`src/rtl/stage_modify_fold_pkg.sv`:
```
// stage_modify_fold_pkg: opcode bit indices and one-hot helper shared by the modify stage
package stage_modify_fold_pkg;
   localparam int OPCODE_MSB = 7;
   localparam int OP_INC = 0;
   localparam int OP_DEC = 1;
   localparam int OP_INCDP = 2;
   localparam int OP_DECDP = 3;
   localparam int OP_OUT = 4;
   localparam int OP_IN = 5;
   localparam int OP_LOOP = 6;
   localparam int OP_END = 7;
   typedef logic [OPCODE_MSB:0] opcode_t;
   function automatic opcode_t onehot(input int idx);
      return opcode_t'(1) << idx;
   endfunction
endpackage

```
`src/rtl/stage_modify_fold_accumulator.sv`:
```
// stage_modify_fold_accumulator: run-length accumulator for DP moves and cell updates
module stage_modify_fold_accumulator
   import stage_modify_fold_pkg::*;
#(
   parameter int FOLD = 1,
   parameter int STEP_W = 8
) (
   input  logic              clk,
   input  logic              reset,
   input  logic              valid,
   input  opcode_t           op_in,
   input  logic              out_free,
   output logic              occ,
   output logic              take,
   output logic              emit,
   output opcode_t           emit_op,
   output logic [STEP_W-1:0] emit_step
);
   typedef enum logic [1:0] {EMPTY, ACC_DP, ACC_CELL} acc_state_t;
   localparam logic signed [STEP_W:0] LIM = {1'b0, {STEP_W{1'b1}}};
   acc_state_t state, state_nx;
   logic signed [STEP_W:0] delta, delta_nx, unit, mag;
   logic is_dp, is_cell, up, same, room, flush;
   always_comb begin
      is_dp = op_in[OP_INCDP] | op_in[OP_DECDP];
      is_cell = op_in[OP_INC] | op_in[OP_DEC];
      up = op_in[OP_INCDP] | op_in[OP_INC];
      unit = up ? {{STEP_W{1'b0}}, 1'b1} : '1;
      same = (state == ACC_DP && is_dp) || (state == ACC_CELL && is_cell);
      room = up ? delta != LIM : delta != -LIM;
      occ = state != EMPTY;
      take = occ ? (valid && same && room) : (FOLD != 0 && valid && (is_dp || is_cell));
      flush = occ && !take && out_free;
      emit = flush && delta != '0;
      mag = delta[STEP_W] ? -delta : delta;
      emit_step = mag[STEP_W-1:0];
      emit_op = onehot(state == ACC_DP ? (delta[STEP_W] ? OP_DECDP : OP_INCDP)
                                       : (delta[STEP_W] ? OP_DEC : OP_INC));
      state_nx = flush ? EMPTY : (take && !occ) ? (is_dp ? ACC_DP : ACC_CELL) : state;
      delta_nx = flush ? '0 : take ? (occ ? delta + unit : unit) : delta;
   end
   always_ff @(posedge clk) begin
      if (reset) begin
         state <= EMPTY;
         delta <= '0;
      end else begin
         state <= state_nx;
         delta <= delta_nx;
      end
   end
endmodule

```
`src/rtl/stage_modify_fold.sv`:
```
// stage_modify_fold: modify stage folding runs of INC/DEC and INCDP/DECDP into one stepped op
module stage_modify_fold
   import stage_modify_fold_pkg::*;
#(
   parameter int FOLD = 1,
   parameter int STEP_W = 8
) (
   input  logic                  clk,
   input  logic                  reset,
   input  logic [OPCODE_MSB:0]   operation_in,
   input  logic                  drdy_in,
   output logic                  ack,
   output logic [OPCODE_MSB:0]   operation,
   output logic                  drdy,
   input  logic                  ack_in,
   output logic [STEP_W-1:0]     step,
   output logic                  dp_ce,
   output logic                  dp_down
);
   logic out_free, occ, take, emit, load;
   opcode_t emit_op;
   logic [STEP_W-1:0] emit_step;
   stage_modify_fold_accumulator #(.FOLD(FOLD), .STEP_W(STEP_W)) u_acc (
      .clk(clk),
      .reset(reset),
      .valid(drdy_in),
      .op_in(operation_in),
      .out_free(out_free),
      .occ(occ),
      .take(take),
      .emit(emit),
      .emit_op(emit_op),
      .emit_step(emit_step)
   );
   // barriers may only enter while the accumulator is empty, keeping op order
   always_comb begin
      out_free = !drdy || ack_in;
      ack = !reset && (take || (!occ && out_free));
      load = emit || (drdy_in && ack && !take);
      dp_ce = drdy && ack_in && (operation[OP_INCDP] || operation[OP_DECDP]);
      dp_down = operation[OP_DECDP];
   end
   always_ff @(posedge clk) begin
      if (reset) begin
         drdy <= 1'b0;
         operation <= '0;
         step <= '0;
      end else if (load) begin
         drdy <= 1'b1;
         operation <= emit ? emit_op : operation_in;
         step <= emit ? emit_step : STEP_W'(1);
      end else if (ack_in) begin
         drdy <= 1'b0;
      end
   end
endmodule

```
`config.mk`:
```
export PLATFORM = ihp-sg13g2
export DESIGN_NAME = stage_modify_fold
export DESIGN_NICKNAME = d
export VERILOG_FILES = /design/src/rtl/stage_modify_fold_pkg.sv /design/src/rtl/stage_modify_fold_accumulator.sv /design/src/rtl/stage_modify_fold.sv
export SDC_FILE = /design/constraint.sdc
export NUM_CORES = 1
export LEC_CHECK = 0
export ABC_AREA = 1
export BUFFER_PORTS_ARGS = -buffer_cell sg13g2_buf_4
export CAP_MARGIN = 20
export CORE_MARGIN = 25
export CORE_UTILIZATION = 57
export DETAILED_ROUTE_END_ITERATION = 8
export PLACE_DENSITY_LB_ADDON = 0.12
export SKIP_LAST_GASP = 1
export SLEW_MARGIN = 40
export SYNTH_ARGS = -nofsm -noshare
export SYNTH_HDL_FRONTEND = slang
export SYNTH_SLANG_ARGS = --single-unit
export TNS_END_PERCENT = 10
```
`constraint.sdc`:
```
create_clock -name clk -period 1.8 [get_ports clk]
set_input_delay 0.09 -clock clk [delete_from_list [all_inputs] [get_ports clk]]
set_output_delay 0.09 -clock clk [all_outputs]
set_load 0.03 [all_outputs]
```
==> results_dict.tcl, run 1 <==
set metrics [dict create \
    clock-sinks 28 \
    vias 1818 \
    path_clk_slew_ps 50 \
    post-route-min-period_ps 1648 \
    hold_viol 0 \
    dp_hpwl_microns 5421 \
    antenna_cells 0 \
    drtIter0Drc 90 \
    pin_count 32 \
    yosysSeqAreaShare 0.4041 \
    synthFlopType "dfrbpq_1" \
    place_ws_ps 71.62 \
    wl_metal3_microns 2874 \
    portBuffers 31 \
    grt_max_degree 9 \
    initial_utilization 0.5884 \
    h-tree-depth 2 \
    startpoint "u_acc.delta[1]$_SDFFE_PP0P_" \
    firstDrtPassIters 4 \
    holdBufCountCts 0 \
    p_per_area_mw_per_mm2 400.0 \
    num_rows 20 \
    setup_ws_ps 151.9 \
    period_share 0.9156 \
    die-area_sq_mm 0.01617 \
    cts_resized 0 \
    gr-usage-all-layers 0.05897 \
    clk_path_buf_depth 2 \
    nets 345 \
    area_growth_pct 21.81 \
    root_buffer "buf_4" \
    ant_nets 0 \
    placed_area_sq_mm 0.004041 \
    cp-start-kind "flip-flop" \
    worst-setup-path-type "reg2reg" \
    clock_latency_ps 200 \
    synth_area_sq_mm 0.003395 \
    rr_startpoint "u_acc.delta[1]$_SDFFE_PP0P_" \
    layout-drive-gt1-share 0.1480 \
    worstSetupEndpointType "flip-flop" \
    synth-seq-cells 28 \
    wl_metal2_microns 3575 \
    yosysWarnings 1 \
    required_ps 1880 \
    cts_tree "done" \
    nWellTaps 0 \
    routed-wl-metal4_microns 159 \
    crit_fanout 8 \
    drt_wl_total_microns 6623 \
    skew_ps 5.392 \
    dr.max_layer_used "Metal5" \
    vias_per_cell 5.492 \
    synth.avg_cell_area_sq_um 13.16 \
    leakagePower_nw 122.1 \
    setup_violations 0 \
    min_from "operation_in[6]" \
    run_status "complete, no violations" \
    maxCapViolCount 0 \
    die_h_microns 127.2 \
    synth.distinct_cells 26 \
    grt_pass1_vias 1805 \
    wl_per_cell_microns 20.01 \
    cts_buffers 5 \
    overflow 0 \
    max_freq_ghz 0.6068 \
    hold_slack_ps 81.21 \
    stdcell_area_sq_mm 0.004135 \
    drv_fanout 0 \
    grt_pass1_wl_microns 10730 \
    die_width_microns 127.2 \
    gp_congestion 0.5132 \
    utilization 0.7167 \
    arrival_ps 1720 \
    syn_inst 258 \
    max_slew_margin 0.9200 \
    antenna_found_initial 0 \
    cts_setup_buffers 0 \
    power_mw 1.654 \
    drc_errors 0 \
    peakVddDrop_v 0.004005 \
    finalMaxSlewViolations 0 \
    coreArea_sq_mm 0.005770 \
    worst_slew_pin_slew_ps 200.6 \
    holdCritPathClass "in2reg" \
]
[synthesized netlist by cell type, types with 7 or more instances]
| master | instances | area, sq um |
|---|---|---|
| xnor2_1 | 12 | 174.2 |
| nand3_1 | 18 | 163.3 |
| inv_1 | 30 | 163.3 |
| nand2_1 | 23 | 166.9 |
| nor3_1 | 8 | 72.58 |
| a21oi_1 | 29 | 263.1 |
| nor2_1 | 44 | 319.3 |
| nand2b_1 | 7 | 63.50 |
| o21ai_1 | 20 | 181.4 |
| dfrbpq_1 | 28 | 1372 |
| nor2b_1 | 11 | 99.79 |
[logic make-up after synthesis]
logic type / share of synthesized area
XOR/XNOR: 0.05986
buffers and inverters: 0.08979
flip-flops: 0.4041
other: 0.002138
AND/OR/NAND/NOR: 0.3004
AO/OA/AOI/OAI: 0.1438
[through the flow]
stage / instances / TNS [ps]
3_5_place_dp: 324 / 0
3_3_place_gp: 324 / 0
4_1_cts: 329 / 0
2_1_floorplan: 285 / 0
6_report: 331 / 0
5_1_grt: 331 / -12.92
[final cells by class]
type / count / area [sq um]
repair buffers: 49 / 595.1
multi-input cells: 189 / 1711
inverters: 32 / 181.4
flip-flops and latches: 28 / 1372
fillers: 296 / 1635
clock buffers: 5 / 72.58
tie cells: 28 / 203.2
[state kept, by name (all words and copies together), names as in the netlist]
name / flops
operation: 8
drdy: 1
u_acc.state: 2
u_acc.delta: 9
step: 8
[critical path, stage by stage, from the launching register on]
cell and delay (ps):
dfrbpq_1 240, inv_1 110, xnor2_1 150, nand2_2 90, nor2_2 80, nand2_2 80
nor2_1 80, nor2b_1 50, nor2b_2 100, nand4_1 110, buf_2 150, buf_1 110
nand3_1 50, nand2_1 60, nor2b_1 60
[per-layer routing]
metal,up-vias,GRT usage
Metal5,-,0
Metal4,2,0
Metal3,33,0.09105
Metal2,805,0.1520
Metal1,978,-
[path summary, 6_finish.rpt]
path                            cells past startpoint  slack (ps)                         to
worst min register to register                      2         300       step[0]$_SDFFE_PP0P_
worst min-delay path                                3          80  operation[6]$_SDFFE_PP0P_
worst max-delay path                               14         150  operation[2]$_SDFFE_PP0P_
worst max register to register                     14         150  operation[2]$_SDFFE_PP0P_
[cell usage in the layout (no fill, tap or decap), types with 4 or more instances in the layout]
master,Yosys,final
nor2_1,44,44
buf_4,2,37
inv_1,30,30
a21oi_1,29,29
dfrbpq_1,28,28
tiehi,1,28
nand2_1,23,23
o21ai_1,20,20
nand3_1,18,18
buf_1,2,13
xnor2_1,12,12
nor2b_1,11,11
nor3_1,8,8
nand2b_1,7,7
buf_2,1,4
[power by group]
group          total, mW  switching, mW  internal [mW]
Sequential         0.973         0.0422          0.931
Clock              0.232          0.129          0.103
Combinational      0.449          0.268          0.181
(Power assumes the default switching activity.)
==> run 2, diff against run 1 <==
--- a/config.mk
+++ b/config.mk
@@ -8,7 +8,6 @@
 export ABC_AREA = 1
 export BUFFER_PORTS_ARGS = -buffer_cell sg13g2_buf_4
 export CAP_MARGIN = 20
-export CORE_MARGIN = 25
 export CORE_UTILIZATION = 57
 export DETAILED_ROUTE_END_ITERATION = 8
 export PLACE_DENSITY_LB_ADDON = 0.12
==> results_dict.tcl, run 2 (same netlist as run 1, synthesis figures left out) <==
set metrics [dict create \
    coreArea_sq_mm 0.005806 \
    power_switching_uw 423.8 \
    tns_ps 0 \
    arrival_ps 1700 \
    reg.largest.list "u_acc.delta (9), operation (8), step (8)" \
    nFillCells 314 \
    antenna_cells 0 \
    power_frac_seq 0.596 \
    num_rows 20 \
    peakVddDrop_v 0.003568 \
    antenna_found_initial 0 \
    path_clk_slew_ps 50 \
    drc_errors 0 \
    clock_latency_ps 190 \
    setup_ws_ps 173.2 \
    root_buffer "buf_4" \
    combPwrFrac 0.269 \
    leakagePower_nw 121.5 \
    post-route-min-period_ps 1627 \
    cts_resized 0 \
    cts_buffers 5 \
    power_mw 1.636 \
    grt_max_degree 9 \
    clock-sinks 28 \
    p_int_mw 1.212 \
    ant_nets 0 \
    maxCapViolCount 0 \
    grt_pass1_wl_microns 10300 \
    initial_utilization 0.5847 \
    worstPathCellList "inv_1, xnor2_1, nand2_2, nor2_2, nand2_2, nor2_1, nor2b_1, nor2b_2, nand4_1, buf_2, buf_1, inv_2, o21ai_1, nor2_1" \
    critPathSlowestCell "dfrbpq_1" \
    drtIter0Drc 114 \
    overflow 0 \
    vias 1825 \
    worstSetupEndpointType "flip-flop" \
    layout-drive-gt1-share 0.1424 \
    holdCritPathClass "in2reg" \
    gr-usage-all-layers 0.07225 \
    cp-start-kind "flip-flop" \
    portBuffers 31 \
    die_h_microns 112.2 \
    h-tree-depth 2 \
    firstDrtPassIters 4 \
    die_width_microns 112.2 \
    wl_per_cell_microns 18.93 \
    cts_tree "done" \
    utilization 0.7103 \
    setup_violations 0 \
    max_slew_margin 0.8603 \
    crit_fanout 7 \
    max_freq_ghz 0.6147 \
    required_ps 1870 \
    drv_fanout 0 \
    nWellTaps 0 \
    hold_viol 0 \
    switching_share 0.2590 \
    nets 344 \
    grt_pass1_vias 1771 \
    place_ws_ps 141.0 \
    final_cell_mix "44 x nor2_1, 37 x buf_4, 30 x inv_1, 29 x a21oi_1" \
    largest_register "u_acc.delta" \
    cpPeakStageDelay_ps 230 \
    vias_per_cell 5.530 \
    drt_wl_total_microns 6246 \
    period_share 0.9038 \
    clk_path_buf_depth 2 \
    worst-setup-path-type "reg2reg" \
    die-area_sq_mm 0.01258 \
    largest_register_ffs 9 \
    layout_commonest_cell "nor2_1" \
    p_per_area_mw_per_mm2 396.7 \
    run_status "complete, no violations" \
    dp_hpwl_microns 5186 \
    skew_ps 3.841 \
    area_growth_pct 21.49 \
    pin_count 32 \
    gp_congestion 0.4733 \
    worst_slew_pin_slew_ps 350.4 \
    finalMaxSlewViolations 0 \
    pwr-share-clk 0.135 \
    rsz0062_at_grt "no" \
    hold_slack_ps 80.70 \
]
==> run 2: final cells by class <==
type,instances,area (sq um),area share
timing repair buffer,48,584.2,0.1417
inverter,32,181.4,0.04399
tie,28,203.2,0.04927
clock buffer,5,72.58,0.01760
multi-input combinational,189,1711,0.4149
sequential,28,1372,0.3326
==> run 2: final timing paths <==
kind / slack, ps / from / cells past startpoint / to
max reg2reg: 170 / u_acc.delta[1]$_SDFFE_PP0P_ / 14 / operation[6]$_SDFFE_PP0P_
min: 80 / operation_in[6] / 3 / operation[6]$_SDFFE_PP0P_
max: 170 / u_acc.delta[1]$_SDFFE_PP0P_ / 14 / operation[6]$_SDFFE_PP0P_
min reg2reg: 300 / step[0]$_SDFFE_PP0P_ / 2 / step[0]$_SDFFE_PP0P_
==> run 2: stage by stage <==
stage / std cells / instance area (sq um)
final: 330 / 4124
after global routing: 330 / 4124
after CTS: 329 / 4110
after detailed placement: 324 / 4037
after global placement: 324 / 4037
after floorplan: 285 / 3591
==> run 2: what timing repair did <==
item                       CTS  global route
hold buffers                 0             0
setup buffers                0             1
setup endpoints to repair    0            11
hold endpoints to repair     0             0
==> run 2: routing by layer <==
layer | wire [microns] | GRT usage
Metal5 | 0 | 0
Metal4 | 306 | 0.003468
Metal3 | 2578 | 0.1053
Metal2 | 3361 | 0.1915
==> run 2: critical path: cells and delay by family, from the launching register on <==
kind	cells	cell delay, ps
and+or+nand+nor	8	600
AOI/OAI and AO/OA	1	60
buffers and inverters	4	440
xor gates and xnor gates	1	160
DFF	1	230
==> run 2: power groups by stage <==
| stage | sequential [mW] | clock [mW] | combinational [mW] |
|---|---|---|---|
| 2_1_floorplan | 1.01 | 0 | 0.277 |
| 4_1_cts | 0.975 | 0.229 | 0.434 |
| 6_report | 0.975 | 0.221 | 0.440 |
| 5_1_grt | 0.982 | 0.250 | 0.489 |
| 3_3_place_gp | 0.984 | 0 | 0.422 |
| 3_5_place_dp | 0.986 | 0 | 0.431 |
==> run 3, diff against run 2 <==
--- a/config.mk
+++ b/config.mk
@@ -5,10 +5,10 @@
 export SDC_FILE = /design/constraint.sdc
 export NUM_CORES = 1
 export LEC_CHECK = 0
-export ABC_AREA = 1
+export ABC_AREA = 0
 export BUFFER_PORTS_ARGS = -buffer_cell sg13g2_buf_4
 export CAP_MARGIN = 20
-export CORE_UTILIZATION = 57
+export CORE_UTILIZATION = 31
 export DETAILED_ROUTE_END_ITERATION = 8
 export PLACE_DENSITY_LB_ADDON = 0.12
 export SKIP_LAST_GASP = 1
==> results_dict.tcl, run 3 <==
set metrics [dict create \
    finalMaxSlewViolations 0 \
    grt_pass1_vias 1847 \
    layout-drive-gt1-share 0.1406 \
    pwr-share-clk 0.158 \
    nets 327 \
    clk_path_buf_depth 2 \
    yosysWarnings 1 \
    largest_register_ffs 9 \
    netlist_top_cells_count "31 x o21ai_1, 28 x dfrbpq_1, 26 x nand2_1" \
    final_cell_mix "36 x buf_4, 31 x o21ai_1, 28 x dfrbpq_1, 28 x tiehi, 26 x nand2_1" \
    leakagePower_nw 417.9 \
    vias 1797 \
    drv_fanout 0 \
    grt_max_degree 9 \
    portBuffers 31 \
    yosys-top-cells-area "dfrbpq_1 40%, o21ai_1 8.2%, nand2_1 5.5%" \
    clock-sinks 28 \
    holdCritPathClass "in2reg" \
    antenna_cells 0 \
    clock_latency_ps 190 \
    synth_area_sq_mm 0.003420 \
    min_from "operation_in[4]" \
    worst_slew_pin_slew_ps 357.4 \
    cp-start-kind "flip-flop" \
    r2r-end "u_acc.delta[8]$_SDFFE_PP0P_" \
    run_status "complete, no violations" \
    die-area_sq_mm 0.01961 \
    pin_count 32 \
    hold_slack_ps 55.75 \
    overflow 0 \
    min_path_cells 3 \
    layout_commonest_cell "buf_4" \
    reg2regPathDepth 7 \
    largest_register "u_acc.delta" \
    ant_nets 0 \
    routed-wl-metal4_microns 55 \
    die_h_microns 140.0 \
    rsz0062_at_grt "no" \
    worstPathCellList "nor2b_1, a22oi_1, nor4_2, buf_1, or2_1, nand3_1, a221oi_1" \
    placed_area_sq_mm 0.004111 \
    holdBufCountCts 0 \
    initial_utilization 0.3203 \
    synth_top_area_frac 0.4011 \
    maxCapViolCount 0 \
    power_frac_seq 0.621 \
    startpoint "u_acc.state[0]$_SDFFE_PP0P_" \
    area_growth_pct 22.33 \
    p_per_area_mw_per_mm2 349.0 \
    synth-seq-cells 28 \
    critPathSlowestCell "dfrbpq_1" \
    synth_most_common_cell "o21ai_1" \
    nWellTaps 0 \
    setup_violations 0 \
    combPwrFrac 0.221 \
    arrival_ps 1640 \
    die_width_microns 140.0 \
    cts_buffers 5 \
    drc_errors 0 \
    drt_wl_total_microns 6890 \
    hold_viol 0 \
    wl_per_cell_microns 22.01 \
    vias_per_cell 5.741 \
    syn_inst 240 \
    synth.avg_cell_area_sq_um 14.25 \
    cpPeakStageDelay_ps 240 \
    wl_metal3_microns 3382 \
    dp_hpwl_microns 5646 \
    root_buffer "buf_4" \
    antenna_found_initial 0 \
    drtIter0Drc 121 \
    path_clk_slew_ps 50 \
    firstDrtPassIters 4 \
    utilization 0.3918 \
    period_share 0.8824 \
    max_freq_ghz 0.6296 \
    reg.largest.list "u_acc.delta (9), operation (8), step (8)" \
    synthFlopType "dfrbpq_1" \
    p_int_mw 1.117 \
    stdcell_area_sq_mm 0.004184 \
    h-tree-depth 2 \
    required_ps 1850 \
    gr-usage-all-layers 0.05009 \
    worst-setup-path-type "reg2reg" \
    hold-path-endpoint "operation[4]$_SDFFE_PP0P_" \
    coreArea_sq_mm 0.01068 \
    post-route-min-period_ps 1588 \
    cts_resized 0 \
    synth.distinct_cells 31 \
    switching_share 0.2347 \
    wl_metal2_microns 3452 \
    grt_pass1_wl_microns 11260 \
    synth_top_area_cell "dfrbpq_1" \
    worstSetupEndpointType "flip-flop" \
    cts_setup_buffers 0 \
    num_rows 27 \
    crit_fanout 8 \
    peakVddDrop_v 0.001682 \
    rr_startpoint "u_acc.state[0]$_SDFFE_PP0P_" \
    yosysSeqAreaShare 0.4011 \
    cts_tree "done" \
    max_slew_margin 0.8575 \
    skew_ps 3.690 \
    tns_ps 0 \
    power_switching_uw 342.7 \
    gp_congestion 0.4728 \
    r2r_slack_ps 210 \
]
run 3: layout make-up:
type | count | area (sq um)
repair buffers | 59 | 687.7
inverters | 8 | 43.55
fillers | 709 | 6496
flip-flops and latches | 28 | 1372
clock buffers | 5 | 72.58
tie cells | 28 | 203.2
multi-input cells | 185 | 1805
run 3: cell families (layout without fill, tap and decap cells):
kind of cell / Yosys count / count (layout) / synth area share
AND/OR/NAND/NOR: 119 / 119 / 0.3321
AO/OA/AOI/OAI: 59 / 59 / 0.1660
flip-flops: 28 / 28 / 0.4011
buffers and inverters: 26 / 72 / 0.06897
XOR/XNOR: 7 / 7 / 0.02971
other: 1 / 28 / 0.002122
run 3: critical path, delay by kind of cell (launching register included):
family | cells | cell delay, ps
simple gates | 4 | 730
compound gates | 2 | 280
flops | 1 | 240
buf+inv | 1 | 190
run 3: routing by layer:
| metal | vias up | share of wire | GRT usage |
|---|---|---|---|
| Metal1 | 980 | - | - |
| Metal2 | 799 | 0.50 | 0.1153 |
| Metal3 | 18 | 0.49 | 0.08793 |
| Metal4 | 0 | 0.0080 | 0 |
| Metal5 | - | 0 | 0 |
run 3: metrics by stage:
stage	worst slack [ps]	instances	power, mW
2_1_floorplan	395.6	267	1.135
3_3_place_gp	240.5	308	1.244
3_5_place_dp	214.6	308	1.242
4_1_cts	189.0	313	1.475
5_1_grt	35.18	313	1.536
6_report	211.7	313	1.460
run 3: power groups by stage:
| stage | Sequential (mW) | Clock, mW | Combinational (mW) |
|---|---|---|---|
| CTS | 0.906 | 0.244 | 0.325 |
| global placement | 0.919 | 0 | 0.325 |
| floorplan | 0.922 | 0 | 0.213 |
| detailed placement | 0.919 | 0 | 0.323 |
| global route | 0.908 | 0.268 | 0.360 |
| finish | 0.907 | 0.231 | 0.323 |
run 3: worst max path at each step:
stage,endpoint,depth (start not counted)
finish,u_acc.delta[8]$_SDFFE_PP0P_,7
global route,u_acc.delta[8]$_SDFFE_PP0P_,7
CTS,u_acc.delta[8]$_SDFFE_PP0P_,7
detailed placement,u_acc.delta[8]$_SDFFE_PP0P_,7
global placement,u_acc.delta[8]$_SDFFE_PP0P_,7
floorplan,step[5]$_SDFFE_PP0P_,7
